$ cat src/rtl/maq_pkg.sv
// Shared types and constants for the digital clock BCD counter chain.
package maq_pkg;

    typedef logic [3:0] bcd_digit_t;

    localparam int MAQ_MOD_SEC  = 60;
    localparam int MAQ_MOD_MIN  = 60;
    localparam int MAQ_MOD_HOUR = 24;

    localparam bcd_digit_t BCD_MAX = 4'd9;

    // What a counter stage does on the coming edge, after priority resolution.
    typedef enum logic [2:0] {
        ACT_HOLD,
        ACT_LOAD,
        ACT_CLEAR,
        ACT_UP,
        ACT_DOWN
    } maq_action_t;

    function automatic logic bcd_valid(input bcd_digit_t digit);
        return digit <= BCD_MAX;
    endfunction

endpackage

$ cat src/rtl/maq_bcd_mod_if.sv
// Control and digit bus between a BCD modulo counter stage and its user.
interface maq_bcd_mod_if
    import maq_pkg::*;
#(
    parameter int MSD_W = 3
);
    logic             maqm_enable;
    logic             maqm_down;
    logic             maqm_load;
    bcd_digit_t       maqm_load_lsd;
    logic [MSD_W-1:0] maqm_load_msd;
    logic             maqm_set_inc;
    bcd_digit_t       maqm_lsd;
    logic [MSD_W-1:0] maqm_msd;
    logic             maqm_carry;
    logic             maqm_borrow;
    logic             maqm_load_err;

    modport master (
        output maqm_enable, maqm_down, maqm_load, maqm_load_lsd,
               maqm_load_msd, maqm_set_inc,
        input  maqm_lsd, maqm_msd, maqm_carry, maqm_borrow, maqm_load_err
    );

    modport slave (
        input  maqm_enable, maqm_down, maqm_load, maqm_load_lsd,
               maqm_load_msd, maqm_set_inc,
        output maqm_lsd, maqm_msd, maqm_carry, maqm_borrow, maqm_load_err
    );
endinterface

$ cat src/rtl/maq_bcd_digit.sv
// One up/down BCD digit that wraps between 0 and TOP; load beats inc beats dec.
module maq_bcd_digit #(
    parameter int W   = 4,
    parameter int TOP = 9
) (
    input  logic         clock,
    input  logic         reset,
    input  logic         inc,
    input  logic         dec,
    input  logic         load,
    input  logic [W-1:0] wrap_val,
    output logic [W-1:0] digit,
    output logic         at_top,
    output logic         at_zero
);
    localparam logic [W-1:0] TOP_V = W'(TOP);

    logic [W-1:0] digit_next;

    assign at_top  = (digit == TOP_V);
    assign at_zero = (digit == '0);

    always_comb begin
        digit_next = digit;
        if (load) begin
            digit_next = wrap_val;
        end else if (inc) begin
            digit_next = at_top ? '0 : digit + W'(1);
        end else if (dec) begin
            digit_next = at_zero ? TOP_V : digit - W'(1);
        end
    end

    always_ff @(posedge clock or posedge reset) begin
        if (reset) begin
            digit <= '0;
        end else begin
            digit <= digit_next;
        end
    end
endmodule

$ cat src/rtl/maq_bcd_mod.sv
// Two-digit BCD modulo counter (modulus 2..99) with up/down count, load and
// carry-free adjust; carry/borrow feed the next stage's enable.
module maq_bcd_mod
    import maq_pkg::*;
#(
    parameter int MODULUS = MAQ_MOD_MIN,
    parameter int MSD_W   = 3
) (
    input  logic         maqm_clock,
    input  logic         maqm_reset,
    maq_bcd_mod_if.slave bus
);
    localparam int TOP_MSD = (MODULUS - 1) / 10;
    localparam int TOP_LSD = (MODULUS - 1) % 10;
    localparam logic [MSD_W-1:0] TOP_MSD_V = MSD_W'(TOP_MSD);
    localparam bcd_digit_t       TOP_LSD_V = 4'(TOP_LSD);

    if (MODULUS < 2 || MODULUS > 99) begin : g_bad_modulus
        $error("maq_bcd_mod: MODULUS must lie in 2..99");
    end
    if ((1 << MSD_W) <= TOP_MSD) begin : g_bad_msd_w
        $error("maq_bcd_mod: MSD_W too narrow for MODULUS");
    end

    bcd_digit_t       lsd;
    logic [MSD_W-1:0] msd;
    logic             lsd_at_top, lsd_at_zero;
    logic             msd_at_top, msd_at_zero;
    logic             at_max, at_min, illegal, load_ok;
    logic             step_up, step_dn;
    maq_action_t      action;

    logic             lsd_ld, lsd_inc, lsd_dec;
    bcd_digit_t       lsd_val;
    logic             msd_ld, msd_inc, msd_dec;
    logic [MSD_W-1:0] msd_val;
    logic             load_err;

    assign at_max  = msd_at_top && (lsd == TOP_LSD_V);
    assign at_min  = msd_at_zero && lsd_at_zero;
    assign illegal = !bcd_valid(lsd) || (msd > TOP_MSD_V)
                     || (msd_at_top && (lsd > TOP_LSD_V));
    assign load_ok = bcd_valid(bus.maqm_load_lsd)
                     && ((bus.maqm_load_msd < TOP_MSD_V)
                         || ((bus.maqm_load_msd == TOP_MSD_V)
                             && (bus.maqm_load_lsd <= TOP_LSD_V)));

    // set_inc only counts when no load or enable tick claims the cycle.
    assign step_up = !bus.maqm_load
                     && ((bus.maqm_enable && !bus.maqm_down)
                         || (!bus.maqm_enable && bus.maqm_set_inc));
    assign step_dn = !bus.maqm_load && bus.maqm_enable && bus.maqm_down;

    always_comb begin
        action = ACT_HOLD;
        if (bus.maqm_load) begin
            action = load_ok ? ACT_LOAD : ACT_HOLD;
        end else if ((step_up || step_dn) && illegal) begin
            action = ACT_CLEAR;
        end else if (step_up) begin
            action = at_max ? ACT_CLEAR : ACT_UP;
        end else if (step_dn) begin
            action = ACT_DOWN;
        end
    end

    // Terminal wraps are done as loads so the digits only see plain BCD steps.
    always_comb begin
        lsd_ld  = 1'b0;
        lsd_val = '0;
        lsd_inc = 1'b0;
        lsd_dec = 1'b0;
        msd_ld  = 1'b0;
        msd_val = '0;
        msd_inc = 1'b0;
        msd_dec = 1'b0;
        case (action)
            ACT_LOAD: begin
                lsd_ld  = 1'b1;
                lsd_val = bus.maqm_load_lsd;
                msd_ld  = 1'b1;
                msd_val = bus.maqm_load_msd;
            end
            ACT_CLEAR: begin
                lsd_ld = 1'b1;
                msd_ld = 1'b1;
            end
            ACT_UP: begin
                lsd_inc = 1'b1;
                msd_inc = lsd_at_top;
            end
            ACT_DOWN: begin
                if (at_min) begin
                    lsd_ld  = 1'b1;
                    lsd_val = TOP_LSD_V;
                    msd_ld  = 1'b1;
                    msd_val = TOP_MSD_V;
                end else begin
                    lsd_dec = 1'b1;
                    msd_dec = lsd_at_zero;
                end
            end
            default: ;
        endcase
    end

    maq_bcd_digit #(
        .W   (4),
        .TOP (9)
    ) u_lsd (
        .clock    (maqm_clock),
        .reset    (maqm_reset),
        .inc      (lsd_inc),
        .dec      (lsd_dec),
        .load     (lsd_ld),
        .wrap_val (lsd_val),
        .digit    (lsd),
        .at_top   (lsd_at_top),
        .at_zero  (lsd_at_zero)
    );

    maq_bcd_digit #(
        .W   (MSD_W),
        .TOP (TOP_MSD)
    ) u_msd (
        .clock    (maqm_clock),
        .reset    (maqm_reset),
        .inc      (msd_inc),
        .dec      (msd_dec),
        .load     (msd_ld),
        .wrap_val (msd_val),
        .digit    (msd),
        .at_top   (msd_at_top),
        .at_zero  (msd_at_zero)
    );

    always_ff @(posedge maqm_clock or posedge maqm_reset) begin
        if (maqm_reset) begin
            load_err <= 1'b0;
        end else begin
            load_err <= bus.maqm_load && !load_ok;
        end
    end

    assign bus.maqm_lsd      = lsd;
    assign bus.maqm_msd      = msd;
    assign bus.maqm_load_err = load_err;
    assign bus.maqm_carry    = bus.maqm_enable && !bus.maqm_down && !bus.maqm_load
                               && !maqm_reset && at_max;
    assign bus.maqm_borrow   = bus.maqm_enable && bus.maqm_down && !bus.maqm_load
                               && !maqm_reset && at_min;
endmodule

$ cat src/flat_wrapper.sv
// flat-port wrapper written by rule: the top's interface ports become plain ports
module maq_bcd_mod_flat import maq_pkg::*;
#(
    parameter int MODULUS = MAQ_MOD_MIN,
    parameter int MSD_W   = 3
)
  (maqm_clock, maqm_reset, bus_maqm_enable, bus_maqm_down, bus_maqm_load, bus_maqm_load_lsd, bus_maqm_load_msd, bus_maqm_set_inc, bus_maqm_lsd, bus_maqm_msd, bus_maqm_carry, bus_maqm_borrow, bus_maqm_load_err);
  maq_bcd_mod_if #(.MSD_W(MSD_W)) bus_i ();
  input  logic maqm_clock;
  input  logic maqm_reset;
  input wire logic [$bits(bus_i.maqm_enable)-1:0] bus_maqm_enable;
  input wire logic [$bits(bus_i.maqm_down)-1:0] bus_maqm_down;
  input wire logic [$bits(bus_i.maqm_load)-1:0] bus_maqm_load;
  input wire logic [$bits(bus_i.maqm_load_lsd)-1:0] bus_maqm_load_lsd;
  input wire logic [$bits(bus_i.maqm_load_msd)-1:0] bus_maqm_load_msd;
  input wire logic [$bits(bus_i.maqm_set_inc)-1:0] bus_maqm_set_inc;
  output wire logic [$bits(bus_i.maqm_lsd)-1:0] bus_maqm_lsd;
  output wire logic [$bits(bus_i.maqm_msd)-1:0] bus_maqm_msd;
  output wire logic [$bits(bus_i.maqm_carry)-1:0] bus_maqm_carry;
  output wire logic [$bits(bus_i.maqm_borrow)-1:0] bus_maqm_borrow;
  output wire logic [$bits(bus_i.maqm_load_err)-1:0] bus_maqm_load_err;
  assign bus_i.maqm_enable = bus_maqm_enable;
  assign bus_i.maqm_down = bus_maqm_down;
  assign bus_i.maqm_load = bus_maqm_load;
  assign bus_i.maqm_load_lsd = bus_maqm_load_lsd;
  assign bus_i.maqm_load_msd = bus_maqm_load_msd;
  assign bus_i.maqm_set_inc = bus_maqm_set_inc;
  assign bus_maqm_lsd = bus_i.maqm_lsd;
  assign bus_maqm_msd = bus_i.maqm_msd;
  assign bus_maqm_carry = bus_i.maqm_carry;
  assign bus_maqm_borrow = bus_i.maqm_borrow;
  assign bus_maqm_load_err = bus_i.maqm_load_err;
  maq_bcd_mod #(.MODULUS(MODULUS), .MSD_W(MSD_W)) u_core (.maqm_clock(maqm_clock), .maqm_reset(maqm_reset), .bus(bus_i));
endmodule
$ cat config.mk
export PLATFORM = ihp-sg13g2
export DESIGN_NAME = maq_bcd_mod_flat
export DESIGN_NICKNAME = d
export VERILOG_FILES = /design/src/rtl/maq_pkg.sv /design/src/rtl/maq_bcd_mod_if.sv /design/src/rtl/maq_bcd_digit.sv /design/src/rtl/maq_bcd_mod.sv /design/src/flat_wrapper.sv
export SDC_FILE = /design/constraint.sdc
export NUM_CORES = 1
export LEC_CHECK = 0
export ABC_AREA = 1
export BUFFER_PORTS_ARGS = -buffer_cell sg13g2_buf_2
export CORE_AREA = 25 25 88 91
export CTS_CLUSTER_SIZE = 5
export DETAILED_ROUTE_END_ITERATION = 16
export DIE_AREA = 0 0 113 116
export GPL_TIMING_DRIVEN = 0
export PLACE_DENSITY = 0.64
export REMOVE_ABC_BUFFERS = 1
export SYNTH_ARGS = -nofsm -noshare
export SYNTH_HDL_FRONTEND = slang
export SYNTH_SLANG_ARGS = --single-unit
$ cat constraint.sdc
create_clock -name maqm_clock -period 2.1 [get_ports maqm_clock]
set_input_delay 0 -clock maqm_clock [delete_from_list [all_inputs] [get_ports maqm_clock]]
set_output_delay 0 -clock maqm_clock [all_outputs]
set_load 0.02 [all_outputs]
$ cat ihp-sg13g2_excerpts/config.mk
# From ihp-sg13g2/config.mk (excerpt)
# A value set with ?= is a default, which the design's own settings replace.
export DONT_USE_CELLS += \
sg13g2_lgcp_1 \
sg13g2_sighold \
sg13g2_slgcp_1 \
sg13g2_dfrbp_2
export IO_PLACER_V ?= Metal2
export IO_PLACER_H ?= Metal3
export CORE_MARGIN ?= 17.5
export PLACE_DENSITY ?= 0.65
export MIN_ROUTING_LAYER    ?= Metal2
export MAX_ROUTING_LAYER    ?= Metal5
$ cat ihp-sg13g2_excerpts/tech.lef
# From ihp-sg13g2/lef/sg13g2_tech.lef (excerpt)
LAYER Metal2
  TYPE ROUTING ;
  DIRECTION VERTICAL ;
  PITCH 0.48 ;
  WIDTH 0.20 ;
END Metal2
LAYER Metal3
  TYPE ROUTING ;
  DIRECTION HORIZONTAL ;
  PITCH 0.42 ;
  WIDTH 0.20 ;
END Metal3
LAYER Metal4
  TYPE ROUTING ;
  DIRECTION VERTICAL ;
  PITCH 0.48 ;
  WIDTH 0.20 ;
END Metal4
LAYER Metal5
  TYPE ROUTING ;
  DIRECTION HORIZONTAL ;
  PITCH 0.42 ;
  WIDTH 0.20 ;
END Metal5
# From ihp-sg13g2/lef/sg13g2_stdcell.lef (excerpt)
SITE CoreSite
  CLASS CORE ;
  SIZE 0.48 BY 3.78 ;
END CoreSite
$ cat ihp-sg13g2_excerpts/setRC.tcl
# From ihp-sg13g2/setRC.tcl (excerpt)
# kohm/um and pF/um, for estimates until the routed wires are extracted.
set_layer_rc -layer Metal2 -resistance 2.53519E-03 -capacitance 1.69121E-04
set_layer_rc -layer Metal3 -resistance 1.54329E-03 -capacitance 1.82832E-04
set_layer_rc -layer Metal4 -resistance 6.31424E-04 -capacitance 1.66454E-04
set_layer_rc -layer Metal5 -resistance 6.84051E-04 -capacitance 8.57431E-05
set_wire_rc -signal -resistance 2.07259E-03 -capacitance 1.73072E-04
set_wire_rc -clock -resistance 2.48603E-03 -capacitance 1.44812E-04
$ cat ihp-sg13g2_excerpts/cells.lib
/* An excerpt, not the whole library; the values are those that the flow read. Cells: for some kinds
   of gate, the type with the most total area after synthesis of run 1. Some cells of the worst
   setup path after layout of run 1 are included. Some of that path's arcs have their delay table,
   with only the index points near the path's slews and loads. The other tables are samples, cut to
   their first index points. Everything else is left out. */
/* ihp-sg13g2/lib/sg13g2_stdcell_typ_1p20V_25C.lib */
library (sg13g2_stdcell_typ_1p20V_25C) {
  delay_model : table_lookup;
  capacitive_load_unit (1,pf);
  leakage_power_unit : "1pW";
  time_unit : "1ns";
  voltage_unit : "1V";
  input_threshold_pct_fall : 50;
  input_threshold_pct_rise : 50;
  nom_temperature : 25;
  nom_voltage : 1.2;
  output_threshold_pct_fall : 50;
  output_threshold_pct_rise : 50;
  slew_lower_threshold_pct_fall : 20;
  slew_lower_threshold_pct_rise : 20;
  slew_upper_threshold_pct_fall : 80;
  slew_upper_threshold_pct_rise : 80;
  operating_conditions (sg13g2_stdcell_typ_1p20V_25C) {
    process : 1;
    temperature : 25;
    voltage : 1.2;
  }
  power_lut_template (POWER_7x7ds1) {
    variable_1 : input_transition_time;
    variable_2 : total_output_net_capacitance;
  }
  lu_table_template (TIMING_DELAY_7x7ds1) {
    variable_1 : input_net_transition;
    variable_2 : total_output_net_capacitance;
  }
  power_lut_template (passive_POWER_7x1ds1) {
    variable_1 : input_transition_time;
  }
  cell (sg13g2_a21oi_1) {
    area : 9.072;
    cell_leakage_power : 114.477;
    pin (Y) {
      direction : "output";
      function : "!((A1*A2)+B1)";
      max_capacitance : 0.3;
    }
    pin (A1) {
      direction : "input";
      capacitance : 0.00301392;
    }
    pin (A2) {
      direction : "input";
      capacitance : 0.00304949;
    }
    pin (B1) {
      direction : "input";
      capacitance : 0.00287829;
    }
  }
  cell (sg13g2_buf_1) {
    area : 7.2576;
    pin (X) {
      direction : "output";
      function : "A";
      max_capacitance : 0.3;
      timing () {
        related_pin : "A";
        timing_sense : positive_unate;
        timing_type : combinational;
        cell_rise (TIMING_DELAY_7x7ds1) {
          index_1 ("0.0186, 0.0966");
          index_2 ("0.039, 0.0648, 0.108");
          values ( \
            "0.158891, 0.230819, 0.350969", \
            "0.192875, 0.26469, 0.385024" \
          );
        }
      }
    }
    pin (A) {
      direction : "input";
      capacitance : 0.00226339;
    }
  }
  cell (sg13g2_dfrbpq_1) {
    area : 48.9888;
    cell_leakage_power : 510.516;
    pin (Q) {
      direction : "output";
      function : "IQ";
      max_capacitance : 0.3;
      timing () {
        related_pin : "CLK";
        timing_sense : non_unate;
        timing_type : rising_edge;
        cell_rise (TIMING_DELAY_7x7ds1) {
          index_1 ("0.0186, 0.0966");
          index_2 ("0.001, 0.0234");
          values ( \
            "0.156312, 0.221556", \
            "0.193883, 0.259702" \
          );
        }
      }
    }
    pin (CLK) {
      direction : "input";
      capacitance : 0.00276968;
      internal_power () {
        rise_power (passive_POWER_7x1ds1) {
          index_1 ("0.0186, 0.0966");
          values ( \
            "0.0110468, 0.0106605" \
          );
        }
      }
    }
    pin (D) {
      direction : "input";
      capacitance : 0.00141962;
    }
    pin (RESET_B) {
      direction : "input";
      capacitance : 0.00508666;
    }
    ff (IQ,IQN) {
      clear : "RESET_B'";
      clocked_on : "CLK";
      next_state : "D";
    }
  }
  cell (sg13g2_inv_1) {
    area : 5.4432;
    cell_leakage_power : 63.0032;
    pin (Y) {
      direction : "output";
      function : "!(A)";
      max_capacitance : 0.3;
    }
    pin (A) {
      direction : "input";
      capacitance : 0.00286745;
    }
  }
  cell (sg13g2_inv_2) {
    area : 7.2576;
    pin (Y) {
      direction : "output";
      function : "!(A)";
      max_capacitance : 0.6;
      timing () {
        related_pin : "A";
        timing_sense : negative_unate;
        timing_type : combinational;
        cell_fall (TIMING_DELAY_7x7ds1) {
          index_1 ("0.0966, 0.174, 0.3294");
          index_2 ("0.001, 0.0468");
          values ( \
            "0.0342181, 0.117249", \
            "0.0429622, 0.15119", \
            "0.0539328, 0.201876" \
          );
        }
      }
    }
    pin (A) {
      direction : "input";
      capacitance : 0.00567488;
    }
  }
  cell (sg13g2_nand2_1) {
    area : 7.2576;
    cell_leakage_power : 81.2456;
    pin (Y) {
      direction : "output";
      function : "!(A*B)";
      max_capacitance : 0.3;
      internal_power () {
        related_pin : "B";
        rise_power (POWER_7x7ds1) {
          index_1 ("0.0186, 0.0966");
          index_2 ("0.001, 0.0234, 0.039");
          values ( \
            "0.00191815, 0.00206323, 0.00203896", \
            "0.00176814, 0.00192937, 0.00193448" \
          );
        }
      }
    }
    pin (A) {
      direction : "input";
      capacitance : 0.00288593;
    }
    pin (B) {
      direction : "input";
      capacitance : 0.00297812;
    }
  }
  cell (sg13g2_nand2_2) {
    area : 10.8864;
    pin (Y) {
      direction : "output";
      function : "!(A*B)";
      max_capacitance : 0.6;
      timing () {
        related_pin : "B";
        timing_sense : negative_unate;
        timing_type : combinational;
        cell_fall (TIMING_DELAY_7x7ds1) {
          index_1 ("0.174, 0.3294, 0.6408");
          index_2 ("0.001, 0.0468, 0.078");
          values ( \
            "0.0707263, 0.201703, 0.271956", \
            "0.0874377, 0.253501, 0.332187", \
            "0.109149, 0.33448, 0.431088" \
          );
        }
      }
    }
    pin (A) {
      direction : "input";
      capacitance : 0.00559162;
    }
    pin (B) {
      direction : "input";
      capacitance : 0.00571313;
    }
  }
  cell (sg13g2_nand4_1) {
    area : 10.8864;
    pin (Y) {
      direction : "output";
      function : "!(A*B*C*D)";
      max_capacitance : 0.3;
      timing () {
        related_pin : "A";
        timing_sense : negative_unate;
        timing_type : combinational;
        cell_fall (TIMING_DELAY_7x7ds1) {
          index_1 ("0.0186, 0.0966, 0.174");
          index_2 ("0.0234, 0.039");
          values ( \
            "0.23621, 0.358715", \
            "0.269501, 0.392465", \
            "0.302745, 0.426483" \
          );
        }
      }
    }
    pin (A) {
      direction : "input";
      capacitance : 0.00287103;
    }
    pin (B) {
      direction : "input";
      capacitance : 0.00301034;
    }
    pin (C) {
      direction : "input";
      capacitance : 0.00302907;
    }
    pin (D) {
      direction : "input";
      capacitance : 0.00299934;
    }
  }
  cell (sg13g2_nor2_1) {
    area : 7.2576;
    cell_leakage_power : 82.9235;
    pin (Y) {
      direction : "output";
      function : "!(A+B)";
      max_capacitance : 0.3;
      timing () {
        related_pin : "B";
        timing_sense : negative_unate;
        timing_type : combinational;
        cell_rise (TIMING_DELAY_7x7ds1) {
          index_1 ("0.0186, 0.0966, 0.174, 0.3294, 0.6408");
          index_2 ("0.001, 0.0234, 0.039");
          values ( \
            "0.0354437, 0.167884, 0.257977", \
            "0.0583183, 0.203188, 0.293381", \
            "0.0706742, 0.236449, 0.327929", \
            "0.0875366, 0.294866, 0.395804", \
            "0.110238, 0.382659, 0.507416" \
          );
        }
      }
    }
    pin (A) {
      direction : "input";
      capacitance : 0.00304068;
    }
    pin (B) {
      direction : "input";
      capacitance : 0.00291906;
    }
  }
}
# Yosys cells after proc, flatten, opt, wreduce, memory -nomap -nowiden
# Index checks and enable logic that the tools add are counted.
# totals
regBits	8
in_bits	13
output_inout_bits	10
word_cells	82
# classes
addsub	4
magnitude_cmp	5
n_eq_ne	7
muxes	28
reduce_logical	35
# op_table
op	n
2-to-1 mux 3 bit	10
2-to-1 mux 4 bit	6
logical AND 1 bit	19
equality test 3 bit (second input constant)	3
2-to-1 mux 1 bit	9
less-or-equal comparator 4 bit (second input constant)	2
one-hot mux 4 bit (2 select lines)	1
equality test 3 x 2 -> 1 bit (second input constant)	2
zero test 1 bit	6
one-hot mux 3 bit (2 select lines)	1
nonzero test 3 bit	2
logical OR 1 bit	5
adder 4 x 1 -> 4 bit (second input constant)	1
equality test 4 bit (second input constant)	1
greater-than comparator 4 bit (second input constant)	1
zero test 4 bit	1
subtractor 4 x 1 -> 4 bit (second input constant)	1
adder 3 x 1 -> 3 bit (second input constant)	1
equality test 3 x 1 -> 1 bit (second input constant)	1
greater-than comparator 3 bit (second input constant)	1
zero test 3 bit	1
< comparator 3 bit (second input constant)	1
subtractor 3 x 1 -> 3 bit (second input constant)	1
one-hot mux 1 bit (2 select lines)	1
OR reduction 2 bit	1

# Longest topological paths before layout
# Gate-level depths: netlist of run 1.
# depth
word_depth	13
ltp_mapped	13
mapped_depth_nobuf	13

# By module
# A second synthesis of run 1 with hierarchy kept.
# unflattened
hier_cells	151
area_unflattened_um2	1544.1
# by_module_without_submodules
module	instances	cells_each	area_each_um2	seq_area_each_um2
maq_bcd_digit (u_core.u_lsd)	1	59	640.5	196.0
maq_bcd_digit (u_core.u_msd)	1	42	460.9	147.0
maq_bcd_mod	1	50	442.7	49.0

# Least setup slack after synthesis of run 1
# No wires, ideal clock.
# synth_path
path_kind	flip-flop to flip-flop
start	register u_core.u_lsd.digit[0]
end	register u_core.u_lsd.digit[1]
setup_time_ns	0.120
arrival_ns	1.128
required_ns	1.980
path_slack_ns	0.852
stages_incl_launch_ff	13
path_buffers	2
synth_period_minus_slack_ns	1.248
path_cell_list	dfrbpq_1 buf_8 nand2_2 nor2_2 inv_2 nand2_2 nand4_1 buf_4 a21oi_2 nand2_2 nand2_1 nor2_1 nor2_1
# synth_via
elab_chain_cells	11
elab_cells_between_ends	34
classes_between	add/sub (2); order compare (2); eq/ne (5); mux (15); reduce/logical (10)
# synth_rtl
item	line	rtl
start: declaration	maq_bcd_digit.sv:12	output logic [W-1:0] digit,
start signal: assignment	maq_bcd_digit.sv:38	digit <= digit_next;
less-or-equal comparator 4 bit	maq_pkg.sv:22	return digit <= BCD_MAX;
zero test 1 bit	maq_bcd_mod.sv:41	assign illegal = !bcd_valid(lsd) || (msd > TOP_MSD_V)
logical OR 1 bit	maq_bcd_mod.sv:41	
logical OR 1 bit	maq_bcd_mod.sv:42	|| (msd_at_top && (lsd > TOP_LSD_V));
logical AND 1 bit	maq_bcd_mod.sv:58	end else if ((step_up || step_dn) && illegal) begin
2-to-1 mux 3 bit	maq_bcd_mod.sv:58	
2-to-1 mux 3 bit	maq_bcd_mod.sv:56	if (bus.maqm_load) begin
equality test 3 x 2 -> 1 bit / equality test 3 x 1 -> 1 bit (equally long branches)	maq_bcd_mod.sv:77	case (action)
OR reduction 2 bit (no line) / 2-to-1 mux 1 bit (equally long branches)	-	
one-hot mux 1 bit (2 select lines) / 2-to-1 mux 4 bit (equally long branches)	maq_bcd_mod.sv:77, maq_bcd_digit.sv:27	
nonzero test 3 bit (no line) / 2-to-1 mux 4 bit (equally long branches)	-	
# Parallel ways exist; a longest one is shown, timed or not. The select of a mux whose other input is x is not followed.
# A chain may end at the register's enable or synchronous reset.

# Final worst setup path of run 1
# layout_path
start	register u_core.u_lsd.digit[0]
end	register u_core.u_msd.digit[1]
# layout_via
elab_chain_cells	11
elab_cells_between_ends	29
classes_between	order compare (2); eq/ne (5); mux (12); reduce/logical (10)
# layout_rtl
item	line
less-or-equal comparator 4 bit	maq_pkg.sv:22
zero test 1 bit	maq_bcd_mod.sv:41
logical OR 1 bit	maq_bcd_mod.sv:41
logical OR 1 bit	maq_bcd_mod.sv:42
logical AND 1 bit	maq_bcd_mod.sv:58
2-to-1 mux 3 bit	maq_bcd_mod.sv:58
2-to-1 mux 3 bit	maq_bcd_mod.sv:56
equality test 3 x 2 -> 1 bit / equality test 3 x 1 -> 1 bit (equally long branches)	maq_bcd_mod.sv:77
OR reduction 2 bit (no line) / 2-to-1 mux 1 bit (equally long branches)	-
one-hot mux 1 bit (2 select lines) / 2-to-1 mux 3 bit (equally long branches)	maq_bcd_mod.sv:77, maq_bcd_digit.sv:27
nonzero test 3 bit (no line) / 2-to-1 mux 3 bit (equally long branches)	-
end signal: assignment	maq_bcd_digit.sv:38
end: declaration	maq_bcd_digit.sv:12
# Parallel ways exist; a longest one is shown, timed or not.

# The excerpt's cells in the synthesized netlist of run 1
# synth_cells_by_type
cell_type	n	area_um2
dfrbpq_1	8	391.9
nand2_1	35	254.0
nor2_1	29	210.5
inv_1	13	70.8
a21oi_1	7	63.5
nand2_2	4	43.5
nand4_1	2	21.8
inv_2	2	14.5
other types (15)	36	391.8
all cells	136	1462.3

# Slew, load and delay along the final worst setup path of run 1
# With extracted wires. A load is pins plus wire; the timer also models wire resistance, so a delay can differ from the table's value at that load.
# layout_launch
path_kind	flip-flop to flip-flop
launch_clk_at_ns	0.1535
# layout_path_arcs
cell_type	arc	edge_in_out	input_wire_delay_ns	input_slew_ns	output_load_pF	arc_delay_ns
dfrbpq_1	CLK to Q	rise to rise	0.0000	0.0536	0.0086	0.1954
buf_1	A to X	rise to rise	0.0001	0.0449	0.0432	0.1814
nand2_2	B to Y	rise to fall	0.0009	0.1809	0.0063	0.0868
nor2_2	A to Y	fall to rise	0.0000	0.0485	0.0205	0.1087
inv_2	A to Y	rise to fall	0.0002	0.1039	0.0184	0.0674
nand2_2	B to Y	fall to rise	0.0001	0.0482	0.0076	0.0442
nand4_1	A to Y	rise to fall	0.0001	0.0378	0.0381	0.3598
nor2_1	B to Y	fall to rise	0.0004	0.4334	0.0151	0.2393
nor2_1	B to Y	rise to fall	0.0002	0.2103	0.0145	0.1230
nand2_2	B to Y	fall to rise	0.0001	0.0909	0.0192	0.0800
nand2_1	A to Y	rise to fall	0.0001	0.0658	0.0032	0.0544
nor2_1	B to Y	fall to rise	0.0000	0.0388	0.0040	0.0598
nor2b_1	A to Y	rise to fall	0.0000	0.0538	0.0045	0.0413
# layout_path_end
arrival_ns	1.7974
required_ns	2.1463
path_slack_ns	0.3489

==> metrics, run 1 <==
Detailed Route WL 3.34 mm; outcome finished clean; YS warnings 1; clock tree buffer depth 2; Final period util 83.4%; internal power 0.000526 W; worst setup margin 349 ps; PortBufs 22; Crit Path Max Fanout 8; Least-Margin Pin Slew 433 ps; hold crit path type input pin to flip-flop; Psw 0.000390 W; HP Start bus_maqm_load_lsd[3]; n_diodes 0; # rows 17; Combinational Power Share 53.2%; Tapcell Cnt 0; clock skew 2.61 ps; total track usage 3.82%; layout cell share with drive strength beyond 1 20.6%; CTS tree done; clock period minus worst slack 1750 ps; final antenna-violating net count 0; RSZ-0062 raised after global routing no; maxcap violations 0; DIE AREA 13100 µm²; clock root cell buf_2; DRT iter0 DRCs 107; total number of vias 881; PostCTS Resize Cnt 0; post-layout util 41.4%; Filler Cell Count 277; Core ar. 4010 µm²; total number of H-tree levels 1; synthesized cell area 1460 µm²; crit-path max cell delay 360 ps; Setup TNS 0 ps; CTS Buf Count 3; placed cell area 1630 µm²; post-DR vias/cell 5.51; most common cell in the netlist nand2_1; Seq pwr share 39.7%; grt total ovfl 0; Synth top area share 26.8%; vias in the first global route 926; pwr dens 552 nW/µm²; initial antenna violation count 0; Worst-Skew Late Latency 160 ps; top cells by area, synth dfrbpq_1, nand2_1, nor2_1; Startpoint Class flip-flop; Hold Buf Count CTS 0; HPWL Detailed 2.75 mm; Fmax 571 MHz; cell taking the most area after synthesis dfrbpq_1; DIE HEIGHT 116 µm; Avg WL per Cell 20.9 µm; Final GP Congestion 0.492; worst IR drop on VDD 5410 µV; Top Ports 23; setup repair bufs after CTS 0; count of cell types in the netlist 23; Clock transition at path regs 50 ps; worst-path cell chain buf_1, nand2_2, nor2_2, inv_2, nand2_2, nand4_1, nor2_1, nor2_1, nand2_2, nand2_1, nor2_1, nor2b_1; Post-synth top cells nand2_1, nor2_1, inv_1, dfrbpq_1; Slew Viols, Final 0; clock sink count 8; Critical Path AT 1800 ps; pin count of the biggest net entering global routing 9; slew margin rel. 82.7%; final hold vios 0; Multi-input gate area 947 µm²; Nets 175; Area Growth Syn to Fin 13.4%; Setup Viol. Count Final 0; critical path required time 2150 ps; max-fanout violation count 0; Pleak 150 nW; Die Wd 113 µm; placed cell count 157; CP Capture Type flip-flop; worst reg-to-reg setup slack 350 ps; synthesized instance count 136; FF/Latch Area 392 µm²; predominant post-synthesis flop cell dfrbpq_1; clock network fraction of total power 7.2%; Yosys reg bits 8; Pre-antenna DRT Iters 4; CP max-delay cell nand4_1; sw frac 42.6%; Crit. Startpoint u_core.u_lsd.digit[0]; Layout Cells excl Fill 160; DP Worst Slack 384 ps; residual DRC count 0; Synth Area per Inst 10.8 µm²; critical path class flip-flop to flip-flop; fin area 1660 µm²; sequential area share after synthesis 26.8%; Initial Util 36.5%; FF-to-FF Start u_core.u_lsd.digit[0]; global-route wire length before repair 5.72 mm
## metrics by stage
| step | hold WS [ps] | total power, W |
|---|---|---|
| 2_1_floorplan | 60.3 | 0.000715 |
| 3_3_place_gp | 200 | 0.000846 |
| 3_5_place_dp | 212 | 0.000858 |
| 4_1_cts | 67.3 | 0.000925 |
| 5_1_grt | 88.2 | 0.00102 |
| 6_report | 72.2 | 0.000916 |
## layer usage
metal | vias to the layer above | wire (µm) | GRT usage (%)
Metal3 | 18 | 1350 | 5.66
Metal5 | - | 0 | 0
Metal4 | 0 | 54 | 0
Metal1 | 487 | - | -
Metal2 | 376 | 1930 | 10.1
## critical path, delay by kind of cell (launching register included)
kind	cells	cell delay [ps]
buffers and inverters	2	250
and+or+nand+nor	10	1190
DFF	1	200
## layout by cell type (no fill, tap or decap)
master / Yosys / routed
nand2b_1: 3 / 3
nor2b_1: 3 / 3
dfrbpq_1: 8 / 8
nand3b_1: 3 / 3
buf_2: 0 / 25
xnor2_1: 3 / 3
inv_1: 13 / 13
a21oi_2: 1 / 1
inv_2: 2 / 2
nor2_1: 29 / 29
nand4_1: 2 / 2
o21ai_1: 3 / 3
or2_1: 1 / 1
nand3_1: 7 / 7
nor3_1: 5 / 5
nor4_1: 1 / 1
buf_1: 0 / 1
a21oi_1: 7 / 7
nand2_1: 35 / 35
nor2_2: 1 / 1
nand2_2: 4 / 4
xor2_1: 1 / 1
a22oi_1: 2 / 2
## path summary, 6_finish.rpt
path,end,cells past startpoint
setup / recovery,u_core.u_msd.digit[1],12
hold / removal,u_core.bus.maqm_load_err,3
setup reg to reg,u_core.u_msd.digit[1],12
hold reg to reg,u_core.u_lsd.digit[2],2
max in group asynchronous,u_core.bus.maqm_load_err,2
min in group asynchronous,u_core.u_msd.digit[2],2
## power by group through the flow
stage / Combinational, W / Sequential, W / Clock (W)
after floorplan: 0.000317 / 0.000398 / 0
after global placement: 0.000468 / 0.000378 / 0
after detailed placement: 0.000489 / 0.000369 / 0
after CTS: 0.000492 / 0.000366 / 0.0000681
after global routing: 0.000567 / 0.000375 / 0.0000752
final: 0.000487 / 0.000363 / 0.0000657
## cell type report
class	count	area share, %
Clock buffer	3	1.64
Multi-Input combinational cell	111	57.1
Inverter	15	5.14
Sequential cell	8	23.6
Timing Repair Buffer	23	12.5
## registers in the layout (all words and copies together), names as in the netlist
register,cells
u_core.bus.maqm_load_err,1
u_core.u_msd.digit,3
u_core.u_lsd.digit,4
## cell families after synthesis
logic type             after synthesis  share of synthesized area [%]
AO/OA/AOI/OAI                       13                           8.68
XOR/XNOR                             4                           3.97
buffers and inverters               17                           8.44
flip-flops                           8                           26.8
AND/OR/NAND/NOR                     94                           52.1
No activity file was read; power rests on OpenSTA's default activity.
==> run 2, diff against run 1 <==
==> constraint.sdc (replaced) <==
create_clock -name maqm_clock -period 1.7 [get_ports maqm_clock]
set_input_delay 0 -clock maqm_clock [delete_from_list [all_inputs] [get_ports maqm_clock]]
set_output_delay 0 -clock maqm_clock [all_outputs]
set_load 0.02 [all_outputs]
==> run 2 against run 1 <==
  * Cell count is 1.9% higher
  * Sequential share of layout area is 0.43 points lower
  * Combinational power is 26% higher
  * Routed wire length is 1.2% higher
  * Total power is 25% higher
  * Global-route usage hardly changed
  * Clock skew is 0.77 ps lower
  * Register-to-register slack worse by 60 ps
  * Critical path depth is 1 lower
==> metrics, run 2 (same netlist as run 1, synthesis figures left out) <==
PortBufs 22 (unchanged); final antenna-violating net count 0 (unchanged); CTS Buf Count 3 (unchanged); clock network fraction of total power 7.1% (about the same); worst reg-to-reg setup slack 290 ps (-60 ps); Area Growth Syn to Fin 15.5%; r2r worst-path depth 11 (-1); Tapcell Cnt 0 (unchanged); outcome finished clean; clock root cell buf_2; Crit. Startpoint u_core.u_lsd.digit[0]; hold crit path type input pin to flip-flop; Startpoint Class flip-flop; Setup Viol. Count Final 0 (unchanged); Detailed Route WL 3.38 mm (+1.2%); Pre-antenna DRT Iters 4 (unchanged); Psw 0.000486 W (+24%); Fmax 709 MHz (+24%); DRT iter0 DRCs 106 (-0.93%); Crit Path Max Fanout 8 (unchanged); FF-to-FF End u_core.u_msd.digit[1]; worst IR drop on VDD 7550 µV (+40%); pin count of the biggest net entering global routing 9 (unchanged); Critical Path AT 1460 ps (-340 ps); slew margin rel. 90.0% (+7.2 points); clock sink count 8 (unchanged); Largest Register u_core.u_lsd.digit; DIE HEIGHT 116 µm (unchanged); CTS tree done; Top Ports 23 (unchanged); total number of H-tree levels 1 (unchanged); Avg WL per Cell 20.7 µm (-0.66%); max-fanout violation count 0 (unchanged); clock tree buffer depth 2 (unchanged); clock skew 1.84 ps (-0.772 ps); final hold vios 0 (unchanged); DIE AREA 13100 µm² (unchanged); CP Capture Type flip-flop; Filler Cell Count 277 (unchanged); # rows 17 (unchanged); Initial Util 36.5% (unchanged); Pleak 148 nW (-1.2%); residual DRC count 0 (unchanged); maxcap violations 0 (unchanged); Die Wd 113 µm (unchanged); Critical Path Sink u_core.u_msd.digit[1]; n_diodes 0 (unchanged); Nets 178 (+1.7%); Clock transition at path regs 50 ps (about the same); Seq pwr share 39.2% (-0.5 points); RSZ-0062 raised after global routing no; Combinational Power Share 53.7% (+0.5 points); total number of vias 898 (+1.9%); Slew Viols, Final 0 (unchanged); critical path required time 1750 ps (-400 ps); sw frac 42.4% (-0.21 points); total track usage 3.84% (+0.016 points); pwr dens 678 nW/µm² (+23%); initial antenna violation count 0 (unchanged); HPWL Detailed 2.75 mm (unchanged); clock period minus worst slack 1410 ps (-341 ps); most common cell after layout, fill and taps aside nand2_1; Core ar. 4010 µm² (unchanged); Worst-Skew Late Latency 160 ps (about the same); vias in the first global route 935 (+0.97%); max reg flops 4 (unchanged); Setup TNS 0 ps (unchanged); post-DR vias/cell 5.51 (about the same); grt total ovfl 0 (unchanged); Final period util 82.9% (-0.47 points); most frequent cells in the layout nand2_1, nor2_1, buf_2; FF-to-FF Start u_core.u_lsd.digit[0]; Least-Margin Pin Slew 252 ps (-182 ps); global-route wire length before repair 5.73 mm (+0.26%); post-layout util 42.1% (+0.77 points); critical path class flip-flop to flip-flop; Final GP Congestion 0.492 (unchanged); layout cell share with drive strength beyond 1 21.5% (+0.85 points); internal power 0.000660 W (+25%)
run 2: changes by cell type in the layout (fill, tap and decap cells not counted):
| cell | previous run | this run |
|---|---|---|
| buf_1 | 1 | 2 |
| buf_4 | 0 | 1 |
| buf_2 | 25 | 26 |
run 2: repair_timing:
action,4_1_cts,5_1_grt
resized for setup,0,1
hold endpoints to repair,0,0
endpoints found under the setup margin,5,1
hold buffers,0,0
setup buffers,3,0
pin swaps,0,0
cloned,0,0
run 2: cell type report:
class                           count  area (µm²)  area share [%]
Clock buffer                        3        27.2            1.61
Inverter                           15        85.3            5.05
Multi-Input combinational cell    111         947            56.1
Sequential cell                     8         392            23.2
Timing Repair Buffer               26         238            14.1
run 2: worst max-delay path, cell delays in order (launching register included):
cell	delay [ps]
dfrbpq_1	190
buf_2	120
nor2_1	100
nand2_1	110
nor2_1	190
inv_1	80
nor3_1	160
nor2_1	120
nand2_2	80
nand2_1	50
nor2_1	60
nor2b_1	40
run 2: stage by stage:
step	worst slack, ps	hold slack (ps)	instance area (µm²)	total power, W	cells
after floorplan	299	60.3	1420	0.000883	134
after global placement	71.5	200	1620	0.00105	156
after detailed placement	-16.0	212	1630	0.00106	157
after CTS	217	67.3	1690	0.00115	163
after global routing	67.6	88.2	1690	0.00127	163
final	290	71.9	1690	0.00115	163
run 2: power groups by stage:
| stage | logic (W) | clock network [W] | registers [W] |
|---|---|---|---|
| global placement | 0.000578 | 0 | 0.000467 |
| floorplan | 0.000392 | 0 | 0.000492 |
| global route | 0.000714 | 0.0000929 | 0.000464 |
| CTS | 0.000617 | 0.0000841 | 0.000452 |
| finish | 0.000615 | 0.0000812 | 0.000450 |
| detailed placement | 0.000604 | 0 | 0.000456 |
run 2: worst min-delay path by stage:
stage | start | end | slack, ps | cells after the start
floorplan | maqm_reset | bus_maqm_carry | 60 | 1
global placement | maqm_reset | bus_maqm_carry | 200 | 3
detailed placement | maqm_reset | bus_maqm_borrow | 210 | 3
CTS | bus_maqm_load_lsd[3] | u_core.bus.maqm_load_err | 70 | 3
global route | bus_maqm_load | u_core.bus.maqm_load_err | 90 | 3
finish | bus_maqm_load_lsd[3] | u_core.bus.maqm_load_err | 70 | 3
run 2: routing by layer:
layer   routed length, µm  vias to the layer above  track usage (%)
Metal5                  0                        -                0
Metal4                 65                        0                0
Metal3               1360                       22             5.71
Metal2               1960                      383             10.1
Metal1                  -                      493                -
==> run 3, diff against run 2 <==
==> constraint.sdc (replaced) <==
create_clock -name maqm_clock -period 1.35 [get_ports maqm_clock]
set_input_delay 0 -clock maqm_clock [delete_from_list [all_inputs] [get_ports maqm_clock]]
set_output_delay 0 -clock maqm_clock [all_outputs]
set_load 0.02 [all_outputs]
==> run 3 against run 2 <==
  * Sequential power increased by 29%
  * Global-route usage about the same
  * Combinational power increased by 54%
  * Fmax increased by 11%
  * Clock skew about the same
  * First-iteration DRC count increased by 0.94%
  * Total power increased by 42%
  * Largest power group unchanged
  * Highest routed layer unchanged
==> metrics, run 3 (same netlist as run 1, synthesis figures left out) <==
Hold Buf Count CTS 0 (unchanged); FF/Latch Area 401 µm² (+2.3%); PortBufs 22 (unchanged); Crit Path Max Fanout 6 (-2); Area Growth Syn to Fin 31.1%; Least-Margin Pin Slew 258 ps (+6.43 ps); Top Ports 23 (unchanged); Final GP Congestion 0.492 (unchanged); slew margin rel. 89.7% (-0.26 points); critical path class flip-flop to flip-flop; Tapcell Cnt 0 (unchanged); DIE AREA 13100 µm² (unchanged); r2r worst-path depth 13 (+2); placed cell count 157 (unchanged); FF-to-FF End u_core.u_msd.digit[1]; total number of vias 1011 (+13%); Layout Cells excl Fill 182 (+12%); DIE HEIGHT 116 µm (unchanged); Setup Viol. Count Final 0 (unchanged); WL Metal3 1.42 mm (+4.8%); worst-path cell chain buf_8, nand2_2, nor2_2, buf_1, nand2_2, nand4_1, buf_4, nor2_2, nor2_2, nand2_2, nand2_1, nor2_1, nor2b_1; CP Capture Type flip-flop; layout cell share with drive strength beyond 1 31.3% (+9.8 points); final antenna-violating net count 0 (unchanged); worst IR drop on VDD 9030 µV (+20%); maxcap violations 0 (unchanged); global-route wire length before repair 5.76 mm (+0.51%); Pre-antenna DRT Iters 4 (unchanged); vias in the first global route 948 (+1.4%); Nets 197 (+11%); clock period minus worst slack 1270 ps (-142 ps); HP Start bus_maqm_load_lsd[3]; critical path required time 1390 ps (-360 ps); CTS tree done; DP Worst Slack -366 ps (-350 ps); grt total ovfl 0 (unchanged); HPWL Detailed 2.75 mm (unchanged); n_diodes 0 (unchanged); CP max-delay cell dfrbpq_2; initial antenna violation count 0 (unchanged); Critical Path AT 1300 ps (-160 ps); worst setup margin 82.5 ps (-208 ps); post-DR vias/cell 5.55 (+0.83%); total number of H-tree levels 1 (unchanged); Clock transition at path regs 60 ps (about the same); total track usage 3.85% (+0.016 points); pin count of the biggest net entering global routing 9 (unchanged); FF-to-FF Start u_core.u_lsd.digit[0]; Multi-input gate area 1010 µm² (+6.7%); Final period util 93.9% (+11 points); most common cell after layout, fill and taps aside nand2_1; hold crit path type input pin to flip-flop; Largest Register u_core.u_lsd.digit; max reg flops 4 (unchanged); pwr dens 850 nW/µm² (+25%); outcome finished clean; clock root cell buf_2; Pleak 136 nW (-8.3%); Filler Cell Count 269 (-2.9%); Min-Delay Path Depth 3 (unchanged); fin area 1920 µm² (+14%); DRT iter0 DRCs 107 (+0.94%); # rows 17 (unchanged); Worst-Skew Late Latency 160 ps (about the same); post-layout util 47.8% (+5.7 points); RSZ-0062 raised after global routing yes; total power 0.00163 W (+42%); clock sink count 8 (unchanged); residual DRC count 0 (unchanged); clock tree buffer depth 2 (unchanged); Initial Util 36.5% (unchanged); Core ar. 4010 µm² (unchanged); most frequent cells in the layout nand2_1, buf_2, nor2_1; Metal2 WL 2.15 mm (+9.9%); crit-path max cell delay 210 ps (+20 ps); Fmax 789 MHz (+11%); clock skew 1.62 ps (-0.222 ps); hold endpoint u_core.bus.maqm_load_err; Slew Viols, Final 0 (unchanged); worst reg-to-reg setup slack 80 ps (-210 ps); Startpoint Class flip-flop; Avg WL per Cell 20.4 µm (-1.5%); Metal4 Wirelength 142 µm (+120%); Detailed Route WL 3.72 mm (+9.9%); CTS Buf Count 3 (unchanged); Die Wd 113 µm (unchanged); final hold vios 0 (unchanged); max-fanout violation count 0 (unchanged); placed cell area 1630 µm² (unchanged)
## run 3: where the power goes
group | switching, W | internal, W
combinational | 0.000534 | 0.000412
clock | 0.0000597 | 0.0000442
sequential | 0.000101 | 0.000479
## run 3: what timing repair did
| item | 4_1_cts | 5_1_grt |
|---|---|---|
| setup buffers | 5 | 17 |
| endpoints found under the hold margin | 0 | 0 |
| resized for setup | 6 | 19 |
| endpoints found under the setup margin | 7 | 7 |
| pin swaps | 2 | 9 |
## run 3: worst max path at each step
stage	from	to	slack, ps	cells past startpoint
after detailed placement	u_core.u_lsd.digit[0]	u_core.u_msd.digit[2]	-370	12
final	u_core.u_lsd.digit[0]	u_core.u_msd.digit[1]	80	13
after CTS	u_core.u_lsd.digit[2]	u_core.u_lsd.digit[0]	1	14
after global routing	u_core.u_lsd.digit[0]	u_core.u_lsd.digit[3]	-40	13
after floorplan	u_core.u_lsd.digit[0]	u_core.u_lsd.digit[1]	-50	10
after global placement	u_core.u_lsd.digit[0]	u_core.u_msd.digit[2]	-280	11
## run 3: per-stage QoR
stage               hold WS [ps]  setup TNS [ps]
finish                      73.9               0
global route                88.0            -211
CTS                         67.3               0
detailed placement           212           -2400
global placement             200           -1780
floorplan                   60.3            -240
## run 3: per-layer routing
metal / global-route usage [%] / part of all wire, %
Metal5: 0 / 0
Metal3: 5.74 / 38
Metal4: 0 / 3.8
Metal2: 10.1 / 58
## run 3: final cells by class
cell class                      instances  share of cell area, %
Multi-Input combinational cell        111                   52.7
Timing Repair Buffer                   45                   20.4
Sequential cell                         8                   20.9
Inverter                               15                   4.54
Clock buffer                            3                   1.42
## run 3: worst max-delay path, delay by kind of cell, from the launching register on
family / cells / cell delay [ps]
buf+inv: 3 / 300
simple gates: 10 / 660
flops: 1 / 210
